The PDK used here is IHP SG13G2 with a modified .lib file: the timing, capacitance and power values were changed, while the .lef, .gds and wire RC files are unchanged. All results below are for the modified .lib, and differ from what the original PDK gives.

--- config.mk ---
export PLATFORM = ihp-sg13g2
export DESIGN_NAME = mul8_shift_add_seq
export DESIGN_NICKNAME = d
export VERILOG_FILES = /design/src/rtl/mul8_shift_add_seq.sv
export SDC_FILE = /design/constraint.sdc
export NUM_CORES = 1
export LEC_CHECK = 0
export BUFFER_PORTS_ARGS = -buffer_cell sg13g2_buf_2
export CAP_MARGIN = 20
export CORE_ASPECT_RATIO = 0.9
export CORE_MARGIN = 20
export CORE_UTILIZATION = 40
export CTS_CLUSTER_DIAMETER = 200
export DETAILED_ROUTE_END_ITERATION = 8
export LIB_FILES = /design/modified/sg13g2_stdcell_typ_1p20V_25C.lib
export PLACE_DENSITY = 0.72
export SYNTH_ARGS = -nofsm -noshare
export SYNTH_HDL_FRONTEND = slang
export SYNTH_SLANG_ARGS = --single-unit
--- constraint.sdc ---
create_clock -name clk -period 1.18 [get_ports clk]
set_input_delay 0.236 -clock clk [delete_from_list [all_inputs] [get_ports clk]]
set_output_delay 0.236 -clock clk [all_outputs]
set_load 0.02 [all_outputs]
--- src/rtl/mul8_shift_add_seq.sv ---
// Sequential unsigned shift-and-add multiplier that drives one external WIDTH-bit adder.
// Optional `MUL_EARLY_TERM_EN`: finish early once the remaining multiplier bits are all zero.
module mul8_shift_add_seq #(
  parameter int WIDTH = 8
) (
  input  logic                 clk,
  input  logic                 rst_n,
  input  logic                 in_valid,
  output logic                 in_ready,
  input  logic [WIDTH-1:0]     in_a,
  input  logic [WIDTH-1:0]     in_b,
  output logic                 out_valid,
  input  logic                 out_ready,
  output logic [2*WIDTH-1:0]   out_prod,
  output logic                 busy,
  output logic [WIDTH-1:0]     add_a,
  output logic [WIDTH-1:0]     add_b,
  output logic                 add_cin,
  input  logic [WIDTH-1:0]     add_s,
  input  logic                 add_cout
);

  localparam int CW = $clog2(WIDTH) + 1;

  // Handshake: a transfer happens on a rising edge where valid and ready are both high.
  // in_ready and out_valid are decoded from the state register only.
  typedef enum logic [1:0] {
    IDLE = 2'd0,
    CALC = 2'd1,
    DONE = 2'd2
  } state_t;

  state_t              state;
  state_t              state_next;
  logic [WIDTH-1:0]    m;
  logic [WIDTH-1:0]    acc_hi;
  logic [WIDTH-1:0]    q;
  logic [CW-1:0]       cnt;
  logic                last_step;
  logic                early;
  logic [2*WIDTH-1:0]  step_val;

  assign add_a     = acc_hi;
  assign add_b     = q[0] ? m : '0;
  assign add_cin   = 1'b0;
  assign out_prod  = {acc_hi, q};
  assign last_step = (cnt == CW'(WIDTH - 1));

`ifdef MUL_EARLY_TERM_EN
  logic [WIDTH-1:0]    live_mask;
  logic [2*WIDTH-1:0]  skip_val;

  // q[WIDTH-1-cnt:0] still holds unconsumed multiplier bits.
  assign live_mask = {WIDTH{1'b1}} >> cnt;
  assign early     = ((q & live_mask) == '0);
  assign skip_val  = {acc_hi, q} >> (CW'(WIDTH) - cnt);
`else
  assign early = 1'b0;
`endif

  always_comb begin
    // The adder carry lands in the accumulator MSB after the right shift.
    step_val = {add_cout, add_s, q[WIDTH-1:1]};
`ifdef MUL_EARLY_TERM_EN
    if (early) step_val = skip_val;
`endif
  end

  always_comb begin
    state_next = state;
    in_ready   = 1'b0;
    out_valid  = 1'b0;
    busy       = 1'b0;
    case (state)
      IDLE: begin
        in_ready = 1'b1;
        if (in_valid) state_next = CALC;
      end
      CALC: begin
        busy = 1'b1;
        if (last_step || early) state_next = DONE;
      end
      DONE: begin
        busy      = 1'b1;
        out_valid = 1'b1;
        if (out_ready) state_next = IDLE;
      end
      default: state_next = IDLE;
    endcase
  end

  always_ff @(posedge clk or negedge rst_n) begin
    if (!rst_n) begin
      state  <= IDLE;
      m      <= '0;
      acc_hi <= '0;
      q      <= '0;
      cnt    <= '0;
    end else begin
      state <= state_next;
      case (state)
        IDLE: begin
          if (in_valid) begin
            m      <= in_a;
            q      <= in_b;
            acc_hi <= '0;
            cnt    <= '0;
          end
        end
        CALC: begin
          {acc_hi, q} <= step_val;
          cnt         <= cnt + CW'(1);
        end
        default: ;
      endcase
    end
  end

endmodule

--- ihp-sg13g2_excerpts/config.mk ---
# Some lines of ihp-sg13g2/config.mk
# The design's config.mk overrides what is set with ?=.
export DONT_USE_CELLS += \
sg13g2_lgcp_1 \
sg13g2_sighold \
sg13g2_slgcp_1 \
sg13g2_dfrbp_2
export IO_PLACER_V ?= Metal2
export IO_PLACER_H ?= Metal3
export MIN_ROUTING_LAYER    ?= Metal2
export MAX_ROUTING_LAYER    ?= Metal5
--- ihp-sg13g2_excerpts/tech.lef ---
# Some lines of ihp-sg13g2/lef/sg13g2_tech.lef
LAYER Metal1
  TYPE ROUTING ;
  DIRECTION HORIZONTAL ;
  PITCH 0.42 ;
  WIDTH 0.16 ;
END Metal1
LAYER Metal2
  TYPE ROUTING ;
  DIRECTION VERTICAL ;
  PITCH 0.48 ;
  WIDTH 0.20 ;
END Metal2
LAYER Metal3
  TYPE ROUTING ;
  DIRECTION HORIZONTAL ;
  PITCH 0.42 ;
  WIDTH 0.20 ;
END Metal3
LAYER Metal4
  TYPE ROUTING ;
  DIRECTION VERTICAL ;
  PITCH 0.48 ;
  WIDTH 0.20 ;
END Metal4
LAYER Metal5
  TYPE ROUTING ;
  DIRECTION HORIZONTAL ;
  PITCH 0.42 ;
  WIDTH 0.20 ;
END Metal5
# Some lines of ihp-sg13g2/lef/sg13g2_stdcell.lef
SITE CoreSite
  CLASS CORE ;
  SIZE 0.48 BY 3.78 ;
END CoreSite
--- ihp-sg13g2_excerpts/setRC.tcl ---
# Some lines of ihp-sg13g2/setRC.tcl
# kohm/um and pF/um, for estimates until the routed wires are extracted.
set_layer_rc -layer Metal2 -resistance 2.53519E-03 -capacitance 1.69121E-04
set_layer_rc -layer Metal3 -resistance 1.54329E-03 -capacitance 1.82832E-04
set_layer_rc -layer Metal4 -resistance 6.31424E-04 -capacitance 1.66454E-04
set_layer_rc -layer Metal5 -resistance 6.84051E-04 -capacitance 8.57431E-05
set_wire_rc -signal -resistance 2.07259E-03 -capacitance 1.73072E-04
set_wire_rc -clock -resistance 2.48603E-03 -capacitance 1.44812E-04
--- ihp-sg13g2_excerpts/modified/cells.lib ---
/* modified .lib (not the original values) */
/* Excerpt of the modified library that the flow read. It holds, for a selection of cell families,
   the type with the most instances after synthesis of run 1. It also covers part of the worst setup
   path after layout of run 1. Delay tables are given for some arcs of that path, cut to the rows
   and columns near its slews and loads. The other tables are samples, cut to their first index
   points. Everything else is left out. */
/* /design/modified/sg13g2_stdcell_typ_1p20V_25C.lib (modified) */
library (sg13g2_stdcell_typ_1p20V_25C) {
  delay_model : table_lookup;
  capacitive_load_unit (1,pf);
  leakage_power_unit : "1pW";
  time_unit : "1ns";
  voltage_unit : "1V";
  nom_voltage : 1.2;
  power_lut_template (POWER_7x7ds1) {
    variable_1 : input_transition_time;
    variable_2 : total_output_net_capacitance;
  }
  lu_table_template (TIMING_DELAY_7x7ds1) {
    variable_1 : input_net_transition;
    variable_2 : total_output_net_capacitance;
  }
  power_lut_template (passive_POWER_7x1ds1) {
    variable_1 : input_transition_time;
  }
  cell (sg13g2_a21o_1) {
    area : 12.7008;
    cell_leakage_power : 234.278;
    pin (X) {
      direction : "output";
      function : "((A1*A2)+B1)";
      max_capacitance : 0.3;
      timing () {
        related_pin : "A1";
        timing_sense : positive_unate;
        timing_type : combinational;
        cell_rise (TIMING_DELAY_7x7ds1) {
          index_1 ("0.0186, 0.0966");
          index_2 ("0.001, 0.0234");
          values ( \
            "0.0815764, 0.152975", \
            "0.117809, 0.189334" \
          );
        }
      }
    }
    pin (A1) {
      direction : "input";
      capacitance : 0.00214689;
      rise_capacitance : 0.00214088;
      fall_capacitance : 0.0021529;
    }
    pin (A2) {
      direction : "input";
      capacitance : 0.0022178;
      rise_capacitance : 0.0022526;
      fall_capacitance : 0.00218299;
    }
    pin (B1) {
      direction : "input";
      capacitance : 0.00207899;
      rise_capacitance : 0.00212981;
      fall_capacitance : 0.00202817;
    }
  }
  cell (sg13g2_and2_1) {
    area : 9.072;
    cell_leakage_power : 156.875;
    pin (X) {
      direction : "output";
      function : "(A*B)";
      max_capacitance : 0.3;
      timing () {
        related_pin : "A";
        timing_sense : positive_unate;
        timing_type : combinational;
        cell_rise (TIMING_DELAY_7x7ds1) {
          index_1 ("0.0186, 0.0966");
          index_2 ("0.001, 0.0234, 0.039");
          values ( \
            "0.0662975, 0.135082, 0.178785", \
            "0.0984872, 0.168245, 0.211872" \
          );
        }
      }
      internal_power () {
        related_pin : "B";
        rise_power (POWER_7x7ds1) {
          index_1 ("0.0186, 0.0966, 0.174");
          index_2 ("0.001, 0.0234");
          values ( \
            "0.00468831, 0.00492977", \
            "0.00454039, 0.00475655", \
            "0.00451345, 0.00469363" \
          );
        }
      }
    }
    pin (A) {
      direction : "input";
      capacitance : 0.00254256;
      rise_capacitance : 0.00254437;
      fall_capacitance : 0.00254074;
    }
    pin (B) {
      direction : "input";
      capacitance : 0.00253612;
      rise_capacitance : 0.0025895;
      fall_capacitance : 0.00248274;
    }
  }
  cell (sg13g2_buf_1) {
    area : 7.2576;
    cell_leakage_power : 185.333;
    pin (X) {
      direction : "output";
      function : "A";
      max_capacitance : 0.3;
    }
    pin (A) {
      direction : "input";
      capacitance : 0.00199178;
      rise_capacitance : 0.0020176;
      fall_capacitance : 0.00196596;
    }
  }
  cell (sg13g2_buf_2) {
    area : 9.072;
    pin (X) {
      direction : "output";
      function : "A";
      max_capacitance : 0.6;
      timing () {
        related_pin : "A";
        timing_sense : positive_unate;
        timing_type : combinational;
        cell_rise (TIMING_DELAY_7x7ds1) {
          index_1 ("0.0186, 0.0966");
          index_2 ("0.001, 0.0468");
          values ( \
            "0.0633572, 0.142608", \
            "0.105664, 0.186137" \
          );
        }
      }
    }
    pin (A) {
      direction : "input";
      capacitance : 0.00230495;
      rise_capacitance : 0.00234344;
      fall_capacitance : 0.00226646;
    }
  }
  cell (sg13g2_dfrbpq_1) {
    area : 48.9888;
    cell_leakage_power : 439.044;
    pin (Q) {
      direction : "output";
      function : "IQ";
      max_capacitance : 0.3;
    }
    pin (CLK) {
      direction : "input";
      capacitance : 0.00232653;
      rise_capacitance : 0.00249425;
      fall_capacitance : 0.00213085;
      internal_power () {
        rise_power (passive_POWER_7x1ds1) {
          index_1 ("0.0186, 0.0966");
          values ( \
            "0.00938978, 0.00906142" \
          );
        }
      }
    }
    pin (D) {
      direction : "input";
      capacitance : 0.00119248;
      rise_capacitance : 0.00118401;
      fall_capacitance : 0.00120096;
    }
    pin (RESET_B) {
      direction : "input";
      capacitance : 0.00427279;
      rise_capacitance : 0.00428114;
      fall_capacitance : 0.00426584;
    }
    ff (IQ,IQN) {
      clear : "RESET_B'";
      clocked_on : "CLK";
      next_state : "D";
    }
  }
  cell (sg13g2_dfrbpq_2) {
    area : 50.8032;
    pin (Q) {
      direction : "output";
      function : "IQ";
      max_capacitance : 0.6;
      timing () {
        related_pin : "CLK";
        timing_sense : non_unate;
        timing_type : rising_edge;
        cell_rise (TIMING_DELAY_7x7ds1) {
          index_1 ("0.0186, 0.0966");
          index_2 ("0.001, 0.0468, 0.078");
          values ( \
            "0.182552, 0.260777, 0.308256", \
            "0.223481, 0.301696, 0.349139" \
          );
        }
      }
    }
    pin (CLK) {
      direction : "input";
      capacitance : 0.00233441;
      rise_capacitance : 0.00250242;
      fall_capacitance : 0.0021384;
    }
    pin (D) {
      direction : "input";
      capacitance : 0.00119556;
      rise_capacitance : 0.0011872;
      fall_capacitance : 0.00120392;
    }
    pin (RESET_B) {
      direction : "input";
      capacitance : 0.0043098;
      rise_capacitance : 0.00431851;
      fall_capacitance : 0.00430256;
    }
    ff (IQ,IQN) {
      clear : "RESET_B'";
      clocked_on : "CLK";
      next_state : "D";
    }
  }
  cell (sg13g2_inv_1) {
    area : 5.4432;
    cell_leakage_power : 77.4939;
    pin (Y) {
      direction : "output";
      function : "!(A)";
      max_capacitance : 0.3;
      timing () {
        related_pin : "A";
        timing_sense : negative_unate;
        timing_type : combinational;
        cell_rise (TIMING_DELAY_7x7ds1) {
          index_1 ("0.0186, 0.0966, 0.174");
          index_2 ("0.001, 0.0234");
          values ( \
            "0.0308471, 0.127345", \
            "0.0597501, 0.191068", \
            "0.074189, 0.241545" \
          );
        }
      }
    }
    pin (A) {
      direction : "input";
      capacitance : 0.0028101;
      rise_capacitance : 0.00286082;
      fall_capacitance : 0.0027594;
    }
  }
  cell (sg13g2_mux2_1) {
    area : 18.144;
    cell_leakage_power : 438.483;
    pin (X) {
      direction : "output";
      function : "(!S*A0)+(S*A1)";
      max_capacitance : 0.3;
      timing () {
        related_pin : "A0";
        timing_sense : positive_unate;
        timing_type : combinational;
        cell_rise (TIMING_DELAY_7x7ds1) {
          index_1 ("0.0186, 0.0966, 0.174");
          index_2 ("0.001, 0.0234");
          values ( \
            "0.0707639, 0.134018", \
            "0.102573, 0.166126", \
            "0.12422, 0.188572" \
          );
        }
      }
      internal_power () {
        related_pin : "S";
        rise_power (POWER_7x7ds1) {
          index_1 ("0.0186, 0.0966");
          index_2 ("0.001, 0.0234, 0.039");
          values ( \
            "0.0100752, 0.0104977, 0.0105282", \
            "0.00997383, 0.0103749, 0.0104397" \
          );
        }
      }
    }
    pin (A0) {
      direction : "input";
      capacitance : 0.00264152;
      rise_capacitance : 0.00268186;
      fall_capacitance : 0.00260118;
    }
    pin (A1) {
      direction : "input";
      capacitance : 0.00274038;
      rise_capacitance : 0.00278056;
      fall_capacitance : 0.0027002;
    }
    pin (S) {
      direction : "input";
      capacitance : 0.00479779;
      rise_capacitance : 0.00484176;
      fall_capacitance : 0.00475383;
    }
  }
  cell (sg13g2_nand2_1) {
    area : 7.2576;
    cell_leakage_power : 141.367;
    pin (Y) {
      direction : "output";
      function : "!(A*B)";
      max_capacitance : 0.3;
      timing () {
        related_pin : "A";
        timing_sense : negative_unate;
        timing_type : combinational;
        cell_rise (TIMING_DELAY_7x7ds1) {
          index_1 ("0.0186, 0.0966");
          index_2 ("0.001, 0.0234");
          values ( \
            "0.0336226, 0.128553", \
            "0.0646843, 0.191679" \
          );
        }
      }
    }
    pin (A) {
      direction : "input";
      capacitance : 0.00239532;
      rise_capacitance : 0.00242994;
      fall_capacitance : 0.0023607;
    }
    pin (B) {
      direction : "input";
      capacitance : 0.00247184;
      rise_capacitance : 0.0025697;
      fall_capacitance : 0.00237397;
    }
  }
  cell (sg13g2_nor2_1) {
    area : 7.2576;
    cell_leakage_power : 95.362;
    pin (Y) {
      direction : "output";
      function : "!(A+B)";
      max_capacitance : 0.3;
    }
    pin (A) {
      direction : "input";
      capacitance : 0.00294946;
      rise_capacitance : 0.00292181;
      fall_capacitance : 0.0029771;
    }
    pin (B) {
      direction : "input";
      capacitance : 0.00283149;
      rise_capacitance : 0.00290299;
      fall_capacitance : 0.00275998;
    }
  }
  cell (sg13g2_nor2b_2) {
    area : 12.7008;
    pin (Y) {
      direction : "output";
      function : "!(A+!B_N)";
      max_capacitance : 0.6;
      timing () {
        related_pin : "B_N";
        timing_sense : positive_unate;
        timing_type : combinational;
        cell_rise (TIMING_DELAY_7x7ds1) {
          index_1 ("0.0186, 0.0966");
          index_2 ("0.001, 0.0468");
          values ( \
            "0.086413, 0.23538", \
            "0.128242, 0.27734" \
          );
        }
      }
    }
    pin (A) {
      direction : "input";
      capacitance : 0.0055015;
      rise_capacitance : 0.00565314;
      fall_capacitance : 0.00534987;
    }
    pin (B_N) {
      direction : "input";
      capacitance : 0.00260006;
      rise_capacitance : 0.00264327;
      fall_capacitance : 0.00255684;
    }
  }
  cell (sg13g2_o21ai_1) {
    area : 9.072;
    cell_leakage_power : 151.968;
    pin (Y) {
      direction : "output";
      function : "!((A1+A2)*B1)";
      max_capacitance : 0.3;
      timing () {
        related_pin : "A1";
        timing_sense : negative_unate;
        timing_type : combinational;
        cell_rise (TIMING_DELAY_7x7ds1) {
          index_1 ("0.0186, 0.0966, 0.174");
          index_2 ("0.001, 0.0234");
          values ( \
            "0.0675099, 0.225863", \
            "0.0963018, 0.258592", \
            "0.115023, 0.286603" \
          );
        }
      }
    }
    pin (A1) {
      direction : "input";
      capacitance : 0.00306811;
      rise_capacitance : 0.0031524;
      fall_capacitance : 0.00298382;
    }
    pin (A2) {
      direction : "input";
      capacitance : 0.00303995;
      rise_capacitance : 0.00321006;
      fall_capacitance : 0.00286983;
    }
    pin (B1) {
      direction : "input";
      capacitance : 0.00292076;
      rise_capacitance : 0.00300265;
      fall_capacitance : 0.00283887;
    }
  }
  cell (sg13g2_or2_1) {
    area : 9.072;
    cell_leakage_power : 203.364;
    pin (X) {
      direction : "output";
      function : "(A+B)";
      max_capacitance : 0.3;
      timing () {
        related_pin : "B";
        timing_sense : positive_unate;
        timing_type : combinational;
        cell_rise (TIMING_DELAY_7x7ds1) {
          index_1 ("0.0966, 0.174, 0.3294");
          index_2 ("0.001, 0.0234, 0.039");
          values ( \
            "0.0768645, 0.135891, 0.174582", \
            "0.0959358, 0.155713, 0.194259", \
            "0.122306, 0.185171, 0.223526" \
          );
        }
      }
    }
    pin (A) {
      direction : "input";
      capacitance : 0.00195031;
      rise_capacitance : 0.00194285;
      fall_capacitance : 0.00195777;
    }
    pin (B) {
      direction : "input";
      capacitance : 0.00181472;
      rise_capacitance : 0.00185568;
      fall_capacitance : 0.00177376;
    }
  }
  cell (sg13g2_tielo) {
    area : 7.2576;
    cell_leakage_power : 91.9783;
    pin (L_LO) {
      direction : "output";
      function : "0";
    }
  }
}
The following results are with the modified .lib, not the original.
==> Word level (Yosys, flattened, before mapping) <==
Index checks and enable logic that the tools add are counted.
{ "word_totals": {"register_bits": 30, "inputBits": 29, "output_inout_bits": 36} }
{ "op_classes": {"add_sub_neg": 1, "n_eq_ne": 6, "mux": 14, "reduce_logical": 6} }
{ "ops": {"columns": ["op", "n"], "rows": [
  ["$pmux W8 S2", 2],
  ["$mux W8", 3],
  ["$pmux W4 S2", 1],
  ["$mux W2", 3],
  ["$ne A2 B2 Y1 const B", 3],
  ["$pmux W2 S3", 1],
  ["$add A4 B1 Y4 const B", 1],
  ["$eq A4 B3 Y1 const B", 1],
  ["$mux W4", 1],
  ["$reduce_and A2 Y1", 2],
  ["$mux W1", 3],
  ["$reduce_and A3 Y1", 1],
  ["$eq A2 B1 Y1 const B", 1],
  ["$eq A2 B2 Y1 const B", 1],
  ["$logic_not A2 Y1", 1],
  ["$reduce_bool A2 Y1", 1],
  ["$reduce_or A2 Y1", 1]
]} }

==> Logic depth before layout (Yosys ltp) <==
Gate-level depths: netlist of run 1.
{ "logic_depth": {"ltp_word": 3, "ltp_mapped": 5, "ltp_nobuf": 3} }

==> Worst setup path after synthesis of run 1 <==
Ideal clock, no wire load.
{ "synth_timing": {"path_type": "reg2out", "startpoint": "register state[1]", "endpoint": "output port busy", "arrival_time_ps": 674, "required_time_ps": 944, "slack_ps": 270, "stages_incl_launch_ff": 3, "cell_sequence": "dfrbpq_1 nor2b_1 or2_1"} }
{ "synth_via": {"elab_chain_cells": 3} }
{ "synth_rtl": {"columns": ["item", "line", "source"], "rows": [
  ["from (decl)", "33", "state_t state;"],
  ["from (signal assigned)", "100", "state <= state_next;"],
  ["$eq A2 B2 Y1 or $eq A2 B1 Y1 (tied branches)", "74", "case (state)"],
  ["$reduce_or A2 Y1 (no line) (*)", null, null],
  ["$mux W1 (*)", "74", null],
  ["to (decl)", "15", "output logic busy,"]
]} }
Every way passes the cells marked *; elsewhere a longest branch is shown, timed or not.

==> Worst setup path in the final report of run 1 <==
{ "layout_timing": {"startpoint": "register state[0]", "endpoint": "output port busy"} }
The elaborated chain is that of the path after synthesis.

==> Cells and area after synthesis of run 1, for the excerpt's cell types <==
{ "synth_cell_usage": {"columns": ["cell", "n", "area_um2"], "rows": [
  ["dfrbpq_1", 30, 1469.7],
  ["mux2_1", 27, 489.9],
  ["and2_1", 16, 145.2],
  ["buf_1", 10, 72.6],
  ["a21o_1", 8, 101.6],
  ["inv_1", 5, 27.2],
  ["o21ai_1", 4, 36.3],
  ["or2_1", 3, 27.2],
  ["nand2_1", 3, 21.8],
  ["nor2_1", 3, 21.8],
  ["nor2b_2", 1, 12.7],
  ["tielo", 1, 7.3],
  ["types not in the excerpt (9)", 14, 194.1],
  ["all cells", 125, 2627.3]
]} }

==> Worst setup path after layout of run 1, arc by arc <==
Extracted parasitics: loads include the wires, and delays are computed at the effective capacitance, not at the whole load.
{ "layout_path_start": {"path_type": "reg2out", "launch_clk_at_ns": 0.2372} }
{ "layout_path_arcs": {"columns": ["cell", "arc", "edge_in_out", "input_wire_delay_ns", "input_transition_ns", "fanout", "load_pF", "arc_delay_ns"], "rows": [
  ["dfrbpq_2", "CLK to Q", "rise to rise", 0.0000, 0.0385, 5, 0.0284, 0.2396],
  ["nor2b_2", "B_N to Y", "rise to rise", 0.0003, 0.0750, 7, 0.0249, 0.1944],
  ["or2_1", "B to X", "rise to rise", 0.0003, 0.1337, 1, 0.0029, 0.0909],
  ["buf_2", "A to X", "rise to rise", 0.0000, 0.0235, 1, 0.0234, 0.1046]
]} }
{ "layout_path_end": {"arrival_time_ns": 0.8676, "required_time_ns": 0.9440, "slack_ns": 0.0764} }

The following results are with the modified .lib, not the original.
==> impl_metrics.tcl, run 1 <==
set metrics [dict create \
    run_status "complete, no violations" \
    pin_count_of_the_biggest_net_entering_global_routing 9 \
    netlist_top_cells_area "dfrbpq_1, mux2_1, and2_1" \
    critPathKind "reg -> out" \
    floorplan.initialDensity_pct 43.06 \
    globalplace.congestion 0.5548 \
    top_layer_used "Metal4" \
    cts_sinks 30 \
    firstDrtPassIters 3 \
    drive_above_1_share_pct 42.71 \
    clkLatencyLatePin_ns 0.24 \
    num_antenna_cells 0 \
    critPathCaptureType "output port" \
    synthFlopType "dfrbpq_1" \
    metal3RoutedLength_um 2505 \
    synth.avg_cell_area_um2 21.02 \
    timing.final.max_slew_violations 0 \
    drc_errors 0 \
    p_total_w 0.004006 \
    design.core.area_um2 6102 \
    p_per_area_nw_per_um2 1201 \
    synth_largest_type_area_fraction_pct 55.94 \
    hp-class "in -> reg" \
    detail_route.wirelength.metal2_um 2920 \
    antenna_found_initial 0 \
    gate_count_post_synth 125 \
    reg2reg_setup_slack_ns 0.14 \
    finalHoldViolations 0 \
    dp_hpwl_um 4415 \
    die-width_um 125.4 \
    placementRows 19 \
    clkSlewWorstSetupHoldPaths_ns 0.04 \
    finalCriticalPeriod_ns 1.104 \
    grt_pass1_vias 1184 \
    min_period_over_period_pct 93.53 \
    tap_cells 0 \
    cts.path.max_buffers 2 \
    fanout_violations 0 \
    cts-buffers-inserted 9 \
    critical_path_required_ns 0.94 \
    grt_first_pass_wirelength_um 8229 \
    syn-cell-area_um2 2627 \
    synth_seq_area_share_pct 55.94 \
    routed_via_density 5.276 \
    ioPinCount 65 \
    die-height_um 116.9 \
    yosys_register_bits 30 \
    utilization_pct 54.68 \
    cp_data_arrival_time_ns 0.87 \
    setup_viol 0 \
    post_synth_num_cell_types 21 \
    leakage_power_nw 295.4 \
    detailroute.via_count 1050 \
    area_growth_pct 27.00 \
    ant_nets 0 \
    globalRoute.totalOverflow 0 \
    timing.critical_path.from_type "register" \
    grt_setup_unrepaired "false" \
    drt_iter0_drc 44 \
    ys_warn_count 1 \
    power.ir.vdd_worst_v 0.007055 \
    max_freq_ghz 0.9061 \
    n_fill_cell 355 \
    syn_nets 154 \
    layout.nets 228 \
    synth.largest_area_cell "dfrbpq_1" \
    max_slew_margin_pct 90.60 \
    worst_clock_skew_ns 0.003582 \
    h-tree-depth 3 \
    grtUsageTotal_pct 5.210 \
    fp.dieArea_um2 14660 \
    buffer_ports.inserted 63 \
    finalWirelength_um 5460 \
    finalSetupTns_ns 0 \
    worstPathMaxFanout 7 \
    detail_route.wl_per_cell_um 27.44 \
    setup_ws_ns 0.07637 \
    tightestPinTransition_ns 0.2356 \
    clk_root_buffer_cell "buf_4" \
    number_of_maximum_capacitance_violations 0 \
    place_worst_setup_slack_ns 0.06737 \
    cts_tree "done" \
    metal4RoutedLength_um 34 \
]
-- sequential cells by signal, indices dropped and copies added, names as in the netlist --
name,count
add_a,8
q,8
state,2
cnt,4
m,8
-- per-layer routing --
metal   GRT usage (%)  vias up
Metal5              0        -
Metal4              0        0
Metal3          8.652        4
Metal2          12.65      469
Metal1              -      577
-- power breakdown --
group / total [W] / internal, W / switching, W
registers: 0.00194 / 0.00174 / 0.000202
logic: 0.00162 / 0.000816 / 0.000808
clock network: 0.000441 / 0.000223 / 0.000218
-- critical path, cell delays in order (launching register included) --
cell and delay [ns]:
dfrbpq_2 0.24, nor2b_2 0.19, or2_1 0.09, buf_2 0.10
-- cell usage after synthesis (3+ instances only) --
cell type	number
dfrbpq_1	30
nand2_1	3
o21ai_1	4
or2_1	3
nor2_1	3
a21o_1	8
mux2_1	27
buf_8	4
and2_1	16
buf_1	10
inv_1	5
a21oi_1	3
-- repair_timing --
action,CTS,global route
endpoints found under the hold margin,0,0
endpoints found under the setup margin,1,1
gates resized for setup,0,3
setup buffers,2,2
gates cloned,0,0
hold buffers,0,0
-- layout make-up --
type	count	area (um2)	share of cell area [%]
Sequential cell	30	1473	44.15
Tie cell	1	7.258	0.2175
Clock buffer	11	148.8	4.459
Timing Repair Buffer	78	734.8	22.02
Inverter	5	27.22	0.8157
Multi-Input combinational cell	74	945.3	28.33
-- kinds of logic (layout without fill, tap and decap cells) --
kind of cell | count (synthesis) | after routing | share of synthesized area (%)
buffers and inverters | 20 | 94 | 7.942
and+or+nand+nor | 32 | 32 | 10.91
other | 1 | 1 | 0.2762
DFF | 30 | 30 | 55.94
muxes | 27 | 27 | 18.65
AOI/OAI and AO/OA | 15 | 15 | 6.285
-- per-stage QoR --
stage	cell area [um2]	hold WS, ns	instances
global placement	3152	0.3057	184
floorplan	2627	0.2895	125
detailed placement	3152	0.3158	184
finish	3337	0.1895	199
global route	3337	0.1630	199
CTS	3315	0.1789	197
-- cell usage in the layout (no fill, tap or decap), drive strengths merged --
cell / netlist / layout
a21oi: 3 / 3
nand2: 3 / 3
nand4: 1 / 1
nand3: 1 / 1
inv: 5 / 5
nand2b: 1 / 1
a21o: 8 / 8
mux2: 27 / 27
o21ai: 4 / 4
tielo: 1 / 1
nor2: 4 / 4
buf: 15 / 89
and2: 16 / 16
dfrbpq: 30 / 30
or2: 3 / 3
nor3: 1 / 1
nor2b: 2 / 2
-- final timing paths --
| check | end | startpoint | depth (start not counted) |
|---|---|---|---|
| max in group asynchronous | q[2] | rst_n | 2 |
| worst min-delay path | m[3] | in_a[3] | 2 |
| worst max register to register | q[7] | state[0] | 5 |
| worst min register to register | m[3] | m[3] | 1 |
| min in group asynchronous | cnt[1] | rst_n | 1 |
| worst max-delay path | busy | state[0] | 3 |
No activity file was read; power rests on OpenSTA's default activity.
==> run 2: changes to the inputs <==
--- a/config.mk
+++ b/config.mk
@@ -5,6 +5,7 @@
 export SDC_FILE = /design/constraint.sdc
 export NUM_CORES = 1
 export LEC_CHECK = 0
+export ABC_AREA = 0
 export BUFFER_PORTS_ARGS = -buffer_cell sg13g2_buf_2
 export CAP_MARGIN = 20
 export CORE_ASPECT_RATIO = 0.9
@@ -13,6 +14,7 @@
 export CTS_CLUSTER_DIAMETER = 200
 export DETAILED_ROUTE_END_ITERATION = 8
 export LIB_FILES = /design/modified/sg13g2_stdcell_typ_1p20V_25C.lib
+export MAX_ROUTING_LAYER = Metal4
 export PLACE_DENSITY = 0.72
 export SYNTH_ARGS = -nofsm -noshare
 export SYNTH_HDL_FRONTEND = slang
The following results are with the modified .lib, not the original.
==> run 2 against run 1 <==
  * Sequential power about the same
  * Flip-flop and latch count unchanged
  * Fmax about the same
  * Cell count unchanged
  * Combinational power about the same
  * Utilization unchanged
  * Critical path depth unchanged
  * Non-clock buffer count unchanged
  * Critical path type unchanged
  * Largest cell class unchanged
  * Largest power group unchanged
==> impl_metrics.tcl, run 2 (synthesized netlist as in run 1, its figures left out) <==
set metrics [dict create \
    critPathCaptureType "output port" \
    detail_route.wl_per_cell_um 27.48 \
    max_freq_ghz 0.9062 \
    timing.critical_path.from_type "register" \
    placementRows 19 \
    clkSlewWorstSetupHoldPaths_ns 0.04 \
    p_per_area_nw_per_um2 1204 \
    grt_first_pass_wirelength_um 8236 \
    ioPinCount 65 \
    tap_cells 0 \
    detailroute.via_count 1069 \
    power.ir.vdd_worst_v 0.007046 \
    run_status "complete, no violations" \
    h-tree-depth 3 \
    die-height_um 116.9 \
    tightestPinTransition_ns 0.2362 \
    grt_pass1_vias 1194 \
    worst_clock_skew_ns 0.004264 \
    num_antenna_cells 0 \
    drive_above_1_share_pct 42.71 \
    antenna_found_initial 0 \
    dp_hpwl_um 4415 \
    cts_sinks 30 \
    area_growth_pct 27.00 \
    finalWirelength_um 5469 \
    fp.dieArea_um2 14660 \
    max_slew_margin_pct 90.58 \
    drt_iter0_drc 36 \
    critPathKind "reg -> out" \
    timing.final.max_slew_violations 0 \
    floorplan.initialDensity_pct 43.06 \
    setup_ws_ns 0.07645 \
    clkLatencyLatePin_ns 0.24 \
    cp_data_arrival_time_ns 0.87 \
    hp-class "in -> reg" \
    min_period_over_period_pct 93.52 \
    worstPathMaxFanout 7 \
    drc_errors 0 \
    placed_cells 184 \
    finalCriticalPeriod_ns 1.104 \
    grtUsageTotal_pct 7.254 \
    globalplace.congestion 0.6934 \
    finalSetupTns_ns 0 \
    fanout_violations 0 \
    final-instance-count-excl-fill 199 \
    cts_hold_buf 0 \
    buffer_ports.inserted 63 \
    die-width_um 125.4 \
    cts-buffers-inserted 9 \
    place_worst_setup_slack_ns 0.06737 \
    clk_root_buffer_cell "buf_4" \
    layout.nets 228 \
    setup_viol 0 \
    mostFrequentLayoutCells "buf_2, dfrbpq_1, mux2_1, and2_1" \
    critical_path_required_ns 0.94 \
    ant_nets 0 \
    design.core.area_um2 6102 \
    firstDrtPassIters 3 \
    routed_via_density 5.372 \
    number_of_maximum_capacitance_violations 0 \
    finalHoldViolations 0 \
    pin_count_of_the_biggest_net_entering_global_routing 9 \
    grt_setup_unrepaired "false" \
    leakage_power_nw 295.4 \
    layout_commonest_cell "buf_2" \
    cts.path.max_buffers 2 \
    globalRoute.totalOverflow 0 \
    cts_tree "done" \
]
run 2: cell type report:
type	count	area, um2
Clock buffer	11	148.8
Fill cell	355	2765
Inverter	5	27.22
Multi-Input combinational cell	74	945.3
Sequential cell	30	1473
Tie cell	1	7.258
Timing Repair Buffer	78	734.8
run 2: stage by stage:
| stage | area (um2) | total power [W] | hold WS, ns | utilization [%] |
|---|---|---|---|---|
| after global routing | 3337 | 0.004261 | 0.1630 | 54.68 |
| after CTS | 3315 | 0.004053 | 0.1789 | 54.33 |
| final | 3337 | 0.004016 | 0.1885 | 54.68 |
| after global placement | 3152 | 0.003541 | 0.3057 | 51.65 |
| after floorplan | 2627 | 0.003125 | 0.2895 | - |
| after detailed placement | 3152 | 0.003589 | 0.3158 | 51.65 |
run 2: path summary, 6_finish.rpt:
| check | startpoint | to | slack (ns) | depth (start not counted) |
|---|---|---|---|---|
| worst max register to register | state[0] | q[7] | 0.15 | 5 |
| worst min-delay path | in_a[5] | m[5] | 0.19 | 2 |
| worst min register to register | m[6] | m[6] | 0.33 | 1 |
| worst max-delay path | state[0] | busy | 0.08 | 3 |
| min in group asynchronous | rst_n | cnt[1] | 0.26 | 1 |
| max in group asynchronous | rst_n | q[2] | 0.69 | 2 |
run 2: metal layers:
| layer | vias to the layer above | share of wire (%) | routed length [um] | GRT usage (%) |
|---|---|---|---|---|
| Metal5 | - | 0 | 0 | - |
| Metal4 | 0 | 0.60 | 33 | 0 |
| Metal3 | 6 | 46 | 2493 | 8.604 |
| Metal2 | 486 | 54 | 2943 | 12.74 |
| Metal1 | 577 | - | - | - |
run 2: report_power, final:
part	switching [W]	total (W)	internal, W
combinational	0.000812	0.00163	0.000817
sequential	0.000203	0.00194	0.00174
clock	0.000224	0.000447	0.000223
total	0.00124	0.00402	0.00278
run 2: critical path: stages (launching register included):
cell,delay [ns]
dfrbpq_2,0.24
nor2b_2,0.19
or2_1,0.09
buf_2,0.10
run 2: what timing repair did:
| action | CTS | global route |
|---|---|---|
| setup buffers | 2 | 2 |
| gates cloned | 0 | 0 |
| endpoints found under the hold margin | 0 | 0 |
| endpoints found under the setup margin | 1 | 1 |
| gates resized for setup | 0 | 3 |
